**src/rtl/mux_pipe_pkg.sv**
```systemverilog
// Shared types and constants for the N:1 pipelined selector and its skid buffer.
package mux_pipe_pkg;

  typedef enum logic [1:0] {
    EMPTY = 2'd0,
    BUSY  = 2'd1,
    FULL  = 2'd2
  } state_t;

  localparam int MUX_N_MIN = 2;
  localparam int MUX_N_MAX = 16;

  function automatic int clog2(input int n);
    int r;
    r = 0;
    while ((1 << r) < n) r++;
    return r;
  endfunction

endpackage

```
**src/rtl/mux_skid_buf.sv**
```systemverilog
// Two-entry skid buffer: registered in_ready, 1 item/cycle, state = number of held items.
module mux_skid_buf
  import mux_pipe_pkg::*;
#(
  parameter int WIDTH = 32
) (
  input  logic             clk,
  input  logic             rst_n,
  input  logic [WIDTH-1:0] in_data,
  input  logic             in_valid,
  output logic             in_ready,
  output logic [WIDTH-1:0] dout,
  output logic             out_valid,
  input  logic             out_ready
);

  state_t           state;
  logic [WIDTH-1:0] main;
  logic [WIDTH-1:0] skid;
  logic             accept;
  logic             emit;

  assign out_valid = (state != EMPTY);
  assign dout      = main;
  assign accept    = in_valid && in_ready;
  assign emit      = out_valid && out_ready;

  // in_ready is driven straight from a flop, so it is updated in every branch
  // that moves the FSM into or out of FULL.
  always_ff @(posedge clk or negedge rst_n) begin
    if (!rst_n) begin
      // NOTE: the data registers are reset too, so dout reads 0 out of reset.
      state    <= EMPTY;
      main     <= '0;
      skid     <= '0;
      in_ready <= 1'b1;
    end else begin
      // NOTE: non-blocking assignments only, so every branch sees pre-edge values.
      case (state)
        EMPTY: begin
          if (accept) begin
            main  <= in_data;
            state <= BUSY;
          end
        end
        BUSY: begin
          if (accept && !emit) begin
            skid     <= in_data;
            state    <= FULL;
            in_ready <= 1'b0;
          end else if (accept) begin
            main <= in_data;
          end else if (emit) begin
            state <= EMPTY;
          end
        end
        FULL: begin
          if (emit) begin
            main     <= skid;
            state    <= BUSY;
            in_ready <= 1'b1;
          end
        end
        default: begin
          state    <= EMPTY;
          in_ready <= 1'b1;
        end
      endcase
    end
  end

endmodule

```
**src/rtl/mux_n_pipe.sv**
```systemverilog
// N:1 selector feeding a registered valid/ready output stage.
// Optional sticky out-of-range flag: define MUX_N_PIPE_SEL_ERR_EN.
module mux_n_pipe
  import mux_pipe_pkg::*;
#(
  parameter  int WIDTH = 32,
  parameter  int N     = 4,
  localparam int SEL_W = clog2(N)
) (
  input  logic               clk,
  input  logic               rst_n,
  input  logic [N*WIDTH-1:0] din,
  input  logic [SEL_W-1:0]   sel,
  input  logic               in_valid,
  output logic               in_ready,
  output logic [WIDTH-1:0]   dout,
  output logic               out_valid,
  input  logic               out_ready,
  output logic               sel_err
);

  logic [WIDTH-1:0] sel_data;

  // Out-of-range selects fall through to channel 0, matching the legacy default arm.
  always_comb begin
    // NOTE: default assignment first keeps this block free of inferred latches.
    sel_data = din[0 +: WIDTH];
    for (int k = 1; k < N; k++) begin
      if (int'(sel) == k) sel_data = din[k*WIDTH +: WIDTH];
    end
  end

  mux_skid_buf #(.WIDTH(WIDTH)) u_skid (
    .clk       (clk),
    .rst_n     (rst_n),
    .in_data   (sel_data),
    .in_valid  (in_valid),
    .in_ready  (in_ready),
    .dout      (dout),
    .out_valid (out_valid),
    .out_ready (out_ready)
  );

`ifdef MUX_N_PIPE_SEL_ERR_EN
  logic sel_ok;
  logic sel_err_q;

  assign sel_ok = (int'(sel) < N);

  always_ff @(posedge clk or negedge rst_n) begin
    if (!rst_n) begin
      sel_err_q <= 1'b0;
    end else if (in_valid && in_ready && !sel_ok) begin
      sel_err_q <= 1'b1;
    end
  end

  assign sel_err = sel_err_q;
`else
  assign sel_err = 1'b0;
`endif

endmodule

```
**config.mk**
```make
export PLATFORM = ihp-sg13g2
export DESIGN_NAME = mux_n_pipe
export DESIGN_NICKNAME = d
export VERILOG_FILES = /design/src/rtl/mux_pipe_pkg.sv /design/src/rtl/mux_skid_buf.sv /design/src/rtl/mux_n_pipe.sv
export SDC_FILE = /design/constraint.sdc
export NUM_CORES = 1
export LEC_CHECK = 0
export ABC_CLOCK_PERIOD_IN_PS = 1900
export BUFFER_PORTS_ARGS = -buffer_cell sg13g2_buf_2
export CORE_ASPECT_RATIO = 1.2
export CORE_MARGIN = 22
export CORE_UTILIZATION = 50
export DETAILED_ROUTE_END_ITERATION = 8
export GPL_TIMING_DRIVEN = 0
export PLACE_DENSITY = 0.82
export SYNTH_ARGS = -nofsm -noshare
export SYNTH_HDL_FRONTEND = slang
export SYNTH_SLANG_ARGS = --single-unit
```
**constraint.sdc**
```tcl
create_clock -name clk -period 1.9 [get_ports clk]
set_clock_uncertainty 0.2 [all_clocks]
set_input_delay 0.57 -clock clk [delete_from_list [all_inputs] [get_ports clk]]
set_output_delay 0.57 -clock clk [all_outputs]
set_load 0.01 [all_outputs]
```
==> reports/qor.csv, run 1 <==
stage,metric,value,unit
pwr,power_density,616.2,nW/um^2
floorplanning,ioPinCount,169,
pwr,p_leak,341.4,nW
logic_synthesis,ys_ff_latch,67,
global_route,gr-total-overflow,0,
logic_synthesis,yosysWarnings,1,
timing,rsz0062_at_grt,false,
clock_tree,insertion_delay,0.32,ns
finish,nets,578,
finish,final_area,8885,sq um
logic_synthesis,ys_types,20,
setup_path,rrSetupSlack,0.26,ns
floorplanning,fp.dieW,150.0,um
setup_path,cp.arrival,1.74,ns
finish,drive_above_1_share,44.40,%
timing,setup_tns,0,ns
global_route,grt_pass1_wl,22.83,mm
drt,routed-via-count,2666,
clock_tree,cts_buffers,17,
setup_path,timing.rr.end,u_skid.skid[25],
placement,place.gp.congestion,0.5921,
timing,relSlewSlack,83.57,%
placement,io_buffer_count,165,
logic_synthesis,syn-num-nets,368,
setup_path,cp-end-kind,flop,
job,drv_cap,0,
setup_path,r2r_start,u_skid.state[0],
clock_tree,post-cts-setup-buffers,0,
finish,ff_latch_area,3282,sq um
clock_tree,cts_resized,0,
timing,drv_fanout,1,
setup_path,criticalPathCategory,input pin to flop,
timing,fmax,580.0,MHz
placement,post-dp-hpwl,13.31,mm
global_route,antenna_found_initial,0,
run_status,outcome,finished with violations,
floorplanning,initial_utilization,51.14,%
clock_tree,cts-root-buf,buf_4,
clock_tree,clk_pin_slew,0.03,ns
finish,n_fill_cell,599,
clock_tree,cts_tree,built,
global_route,grtUsageTotal,8.407,%
pwr,vdd_drop_max,6.067,mV
drt,drc,0,
finish,area_growth_syn_to_layout,31.89,%
clock_tree,clockBufferDepth,2,
logic_synthesis,syn-instance-count,234,
setup_path,worstPathMaxFanout,8,
pwr,power.total,0.005475,W
timing,drv_slew,0,
drt,routedWlPerCell,35.12,um
timing,setup_viol,0,
setup_path,start_kind,input pin,
global_route,grt_pass1_vias,2947,
logic_synthesis,yosysSeqAreaShare,48.72,%
clock_tree,cts.sinks,67,
finish,multi_input_area,3123,sq um
setup_path,cpPeakStageDelay,0.36,ns
logic_synthesis,syn_avg_cell_area,28.79,sq um
clock_tree,htreeDepth,4,
floorplanning,core,13170,sq um
floorplanning,die_area,25670,sq um
finish,diodes,0,
timing,fin_crit_sh,90.75,%
floorplanning,rows,33,
logic_synthesis,netlist_area,6737,sq um
timing,tightest_slew,0.4121,ns
placement,postPlaceCellArea,8422,sq um
setup_path,crit_slowest_cell,mux4_1,
setup_path,crit_path_cell_trace,buf_4 -> buf_8 -> buf_1 -> mux4_1 -> mux2_1 -> mux2_1,
setup_path,crit_end,u_skid.dout[11],
global_route,grt_max_degree,17,
drt,wl,15.98,mm
floorplanning,n_tap_cell,0,
run_status,violations,fanout limit,
drt,via_per_inst,5.859,
drt,dr.pass1.iters,4,
timing,finalHoldViolCount,0,
drt,postRouteAntennaNets,0,
setup_path,reg2reg_depth,6,
min_path,hold_path_class,flop to flop,
setup_path,crit_top_cell,mux2_1,
setup_path,worstPathRequired,1.91,ns
floorplanning,die_h,171.2,um
drt,dr.first_iter.drc_count,88,
setup_path,cp-startpoint,sel[1],
clock_tree,hold_buffers,0,
timing,period_minus_slack,1.724,ns
-- cell usage in the layout, fill, tap and decap left out, drive strengths merged --
cell / instances
a22oi: 1
or2: 1
nor2b: 4
dfrbpq: 67
o21ai: 2
buf: 228
mux2: 96
nor2: 3
mux4: 32
tielo: 1
nand3b: 1
nand2: 3
xnor2: 1
a21oi: 1
inv: 14
-- per-layer routing --
layer / up-vias / track usage, % / routed length (um)
Metal1: 1417 / - / -
Metal2: 1216 / 22.35 / 9139
Metal3: 33 / 12.38 / 6688
Metal4: 0 / 0.1280 / 152
Metal5: - / 0 / 0
-- cells in the mapped netlist --
| cell type | instances | area, sq um |
|---|---|---|
| a21oi_1 | 1 | 9.072 |
| a22oi_1 | 1 | 10.85 |
| buf_1 | 2 | 14.52 |
| buf_2 | 7 | 63.50 |
| buf_4 | 2 | 29.03 |
| buf_8 | 9 | 212.3 |
| dfrbpq_1 | 67 | 3282 |
| inv_1 | 1 | 5.443 |
| mux2_1 | 96 | 1742 |
| mux4_1 | 32 | 1219 |
| nand2_1 | 3 | 21.77 |
| nand3b_1 | 1 | 12.70 |
| nor2_1 | 2 | 14.52 |
| nor2_2 | 1 | 10.89 |
| nor2b_1 | 3 | 27.22 |
| nor2b_2 | 1 | 12.70 |
| o21ai_1 | 2 | 18.14 |
| or2_1 | 1 | 9.072 |
| tielo | 1 | 7.258 |
| xnor2_1 | 1 | 14.52 |
-- layout make-up --
class                      instances  share of cell area, %
sequential                        67                  36.94
multi-input combinational        145                  35.14
timing repair buffer             191                  18.97
clock buffer                      17                  4.411
buffer                            20                  3.594
clock inverter                    13                 0.7964
tie                                1                0.08168
inverter                           1                0.06126
-- sequential cells by signal, summed over array words and instances (netlist names) --
register / cells
u_skid.in_ready: 1
u_skid.state: 2
u_skid.skid: 32
u_skid.dout: 32
-- kinds of logic after synthesis --
logic type	Yosys count	share of synthesized area [%]
muxes	128	43.95
DFF	67	48.72
buffers and inverters	21	4.821
and+or+nand+nor	12	1.616
AOI/OAI and AO/OA	4	0.5650
xor gates and xnor gates	1	0.2155
other	1	0.1077
-- critical path: cells and delay by family --
family,cells,cell delay [ns]
multiplexers,3,0.60
buffers and inverters,3,0.55
-- metrics by stage --
stage          std cells  hold slack [ns]  util, %  worst slack, ns
3_5_place_dp         425           0.1103    63.94          -0.1560
6_report             455           0.1166    67.45           0.1757
4_1_cts              455           0.1198    67.45           0.1842
5_1_grt              455           0.1235    67.45           0.1643
3_3_place_gp         399           0.1080    62.51          0.06567
2_1_floorplan        234          0.09567        -           0.3427
-- worst min-delay path by stage --
stage | startpoint | to | slack, ns | depth (start not counted)
after floorplan | u_skid.in_ready | u_skid.in_ready | 0.1 | 2
after global placement | u_skid.skid[14] | u_skid.skid[14] | 0.11 | 1
after detailed placement | u_skid.dout[1] | u_skid.dout[1] | 0.11 | 1
after CTS | u_skid.dout[1] | u_skid.dout[1] | 0.12 | 1
after global routing | u_skid.dout[1] | u_skid.dout[1] | 0.12 | 1
final | u_skid.skid[19] | u_skid.skid[19] | 0.12 | 1
-- where the power goes --
| group | total (W) | internal, W | switching (W) |
|---|---|---|---|
| clock network | 0.00106 | 0.000654 | 0.000405 |
| logic | 0.00134 | 0.000849 | 0.000486 |
| registers | 0.00308 | 0.00285 | 0.000235 |
| total | 0.00548 | 0.00435 | 0.00113 |
Note: power is estimated with default switching activity, not from simulation.
==> run 2, diff against run 1 <==
--- a/config.mk
+++ b/config.mk
@@ -5,11 +5,12 @@
 export SDC_FILE = /design/constraint.sdc
 export NUM_CORES = 1
 export LEC_CHECK = 0
+export ABC_AREA = 1
 export ABC_CLOCK_PERIOD_IN_PS = 1900
 export BUFFER_PORTS_ARGS = -buffer_cell sg13g2_buf_2
 export CORE_ASPECT_RATIO = 1.2
 export CORE_MARGIN = 22
-export CORE_UTILIZATION = 50
+export CORE_UTILIZATION = 53
 export DETAILED_ROUTE_END_ITERATION = 8
 export GPL_TIMING_DRIVEN = 0
 export PLACE_DENSITY = 0.82
==> reports/qor.csv, run 2 <==
stage,metric,value,unit,change
global_route,grt_max_degree,17,,unchanged
run_status,violations,fanout limit,,
timing,drv_slew,0,,unchanged
finish,final_area,10870,sq um,+22%
setup_path,crit_slowest_cell,buf_1,,
job,drv_cap,0,,unchanged
clock_tree,clk_pin_slew,0.03,ns,about the same
finish,multi_input_area,4425,sq um,+42%
setup_path,crit_path_cell_trace,buf_16 -> buf_1 -> xnor2_1 -> buf_2 -> buf_8 -> buf_1 -> nand2_2 -> nand2_2 -> nand3_1 -> and2_1,,
setup_path,cpPeakStageDelay,0.24,ns,-0.12 ns
setup_path,worstPathRequired,1.91,ns,about the same
pwr,power_density,596.3,nW/um^2,-3.2%
global_route,antenna_found_initial,0,,unchanged
timing,tightest_slew,0.2762,ns,-0.1359 ns
timing,fin_crit_sh,96.93,%,+6.2 points
clock_tree,htreeDepth,4,,unchanged
setup_path,critPathTopFamily,buffers and inverters,,
drt,metal2Wirelength,12.87,mm,+41%
timing,fmax,543.0,MHz,-6.4%
clock_tree,cts-root-buf,buf_4,,
timing,relSlewSlack,88.99,%,+5.4 points
placement,post-dp-hpwl,19.78,mm,+49%
setup_path,crit_cells,10,,+4
logic_synthesis,syn-num-nets,786,,+110%
setup_path,cp-startpoint,sel[1],,
clock_tree,hold_buffers,0,,unchanged
clock_tree,cts.sinks,67,,unchanged
clock_tree,cts_buffers,17,,unchanged
logic_synthesis,ys_types,26,,+30%
timing,period_minus_slack,1.842,ns,+0.1175 ns
setup_path,rrSetupSlack,0.36,ns,+0.10 ns
placement,io_buffer_count,165,,unchanged
min_path,holdPathStages,2,,+1
drt,dr_wl_metal3,9.301,mm,+39%
floorplanning,core,15740,sq um,+20%
timing,setup_tns,0,ns,unchanged
global_route,grt_pass1_vias,5243,,+78%
finish,nets,1023,,+77%
placement,place.gp.congestion,0.6068,,+2.5%
floorplanning,initial_utilization,54.16,%,+3.0 points
floorplanning,rows,36,,+9.1%
timing,whs,0.09951,ns,-0.01712 ns
logic_synthesis,ys_top_cells_by_count,"106 x nand2_1, 90 x nand2_2, 67 x dfrbpq_1, 65 x nand3_1, 65 x nor2_1",,
global_route,grtUsageTotal,11.07,%,+2.7 points
finish,area_growth_syn_to_layout,27.52,%,
setup_path,reg2reg_depth,10,,+4
setup_path,worstPathMaxFanout,8,,unchanged
setup_path,start_kind,input pin,,
logic_synthesis,ys_ff_latch,67,,unchanged
floorplanning,ioPinCount,169,,unchanged
finish,drive_above_1_share,34.89,%,-9.5 points
placement,dp_cells,869,,+100%
run_status,outcome,finished with violations,,
drt,routedWlPerCell,26.11,um,-26%
finish,layout_commonest_cell,buf_2,,
setup_path,path_buf_inv,5,,+2
global_route,gr-total-overflow,0,,unchanged
logic_synthesis,yosysMostFrequentCell,nand2_1,,
logic_synthesis,netlist_area,8526,sq um,+27%
logic_synthesis,yosysWarnings,1,,unchanged
logic_synthesis,synth_top_area_share,38.50,%,-10 points
logic_synthesis,netlist.top_cell.by_area,dfrbpq_1,,
timing,finalHoldViolCount,0,,unchanged
floorplanning,die_area,29230,sq um,+14%
pwr,p_leak,379.9,nW,+11%
pwr,vdd_drop_max,16.94,mV,+180%
setup_path,crit_end,u_skid.skid[1],,
clock_tree,insertion_delay,0.33,ns,about the same
drt,routed-via-count,5125,,+92%
drt,wl_metal4,1.313,mm,+760%
clock_tree,cts_tree,built,,
clock_tree,clockBufferDepth,2,,unchanged
floorplanning,fp.dieW,159.8,um,+6.5%
drt,postRouteAntennaNets,0,,unchanged
logic_synthesis,yosysSeqAreaShare,38.50,%,-10 points
global_route,grt_pass1_wl,36.35,mm,+59%
clock_tree,post-cts-setup-buffers,0,,unchanged
pwr,power.total,0.006483,W,+18%
timing,setup_viol,0,,unchanged
floorplanning,n_tap_cell,0,,unchanged
drt,dr.first_iter.drc_count,367,,+320%
placement,postPlaceCellArea,10400,sq um,+23%
clock_tree,cts_resized,0,,unchanged
logic_synthesis,ys.flop_type,dfrbpq_1,,
setup_path,criticalPathCategory,input pin to flop,,
logic_synthesis,ys_top_cells_by_area,"dfrbpq_1 38%, nand2_2 11%, nand2_1 9.0%",,
finish,mostFrequentLayoutCells,"182 x buf_2, 106 x nand2_1, 90 x nand2_2",,
setup_path,r2r_start,u_skid.state[1],,
min_path,hold_path_class,flop to flop,,
finish,fin_cells,900,,+98%
logic_synthesis,syn_avg_cell_area,13.08,sq um,-55%
setup_path,cp-end-kind,flop,,
drt,wl,23.50,mm,+47%
timing,drv_fanout,1,,unchanged
logic_synthesis,syn-instance-count,652,,+180%
setup_path,timing.rr.end,u_skid.dout[17],,
drt,dr.pass1.iters,5,,+1
setup_path,cp.arrival,1.85,ns,+0.11 ns
floorplanning,die_h,182.9,um,+6.9%
finish,ff_latch_area,3282,sq um,unchanged
finish,diodes,0,,unchanged
drt,drc,0,,unchanged
finish,n_fill_cell,822,,+37%
drt,via_per_inst,5.694,,-2.8%
## run 2: changes by cell type in the layout (fill, tap and decap cells not counted), sizes merged, moves of 38 or more
cell / delta
nand2: +193
mux2: -96
buf: +51
nor2: +65
inv: +38
nand3: +65
nor3: +62
## run 2: power by group
part           switching, W  internal, W
logic               0.00125      0.00109
registers          0.000215      0.00285
clock network      0.000423     0.000654
total               0.00189      0.00460
## run 2: cells by family (layout without fill, tap and decap cells)
logic type | count (synthesis) | count (layout) | synth area share, %
buf+inv | 83 | 331 | 9.513
compound gates | 40 | 40 | 4.320
flops | 67 | 67 | 38.50
other cells | 1 | 1 | 0.08512
xor+xnor | 1 | 1 | 0.1702
simple gates | 460 | 460 | 47.41
## run 2: final cells by class
class,instances,share of cell area (%)
multi-input combinational,501,40.70
sequential,67,30.19
timing repair buffer,218,17.32
buffer,44,5.407
clock buffer,17,3.605
inverter,39,2.053
clock inverter,13,0.6509
tie,1,0.06676
## run 2: metal layers
| metal | share of wire [%] | vias up | track usage, % |
|---|---|---|---|
| Metal3 | 40 | 190 | 15.45 |
| Metal2 | 55 | 2318 | 30.22 |
| Metal1 | - | 2611 | - |
| Metal5 | 0.068 | - | 0 |
| Metal4 | 5.6 | 6 | 0.5483 |
## run 2: worst min path at each step
stage | from | to | slack, ns
after detailed placement | u_skid.dout[14] | u_skid.dout[14] | 0.09
after global placement | u_skid.dout[31] | u_skid.dout[31] | 0.09
after CTS | u_skid.dout[14] | u_skid.dout[14] | 0.10
after global routing | u_skid.dout[6] | u_skid.dout[6] | 0.11
final | u_skid.dout[14] | u_skid.dout[14] | 0.1
after floorplan | u_skid.skid[30] | u_skid.skid[30] | 0.08
## run 2: per-stage QoR
stage,util (%),setup slack [ns]
2_1_floorplan,-,0.3664
3_3_place_gp,63.67,0.05252
3_5_place_dp,66.07,-0.2876
4_1_cts,69.01,0.04761
5_1_grt,69.06,-0.003188
6_report,69.06,0.05825
## run 2: tightest hold or removal path, stage by stage, from the launching register on
cell	delay (ns)
dfrbpq_1	0.18
nand2_1	0.05
nand2_2	0.04
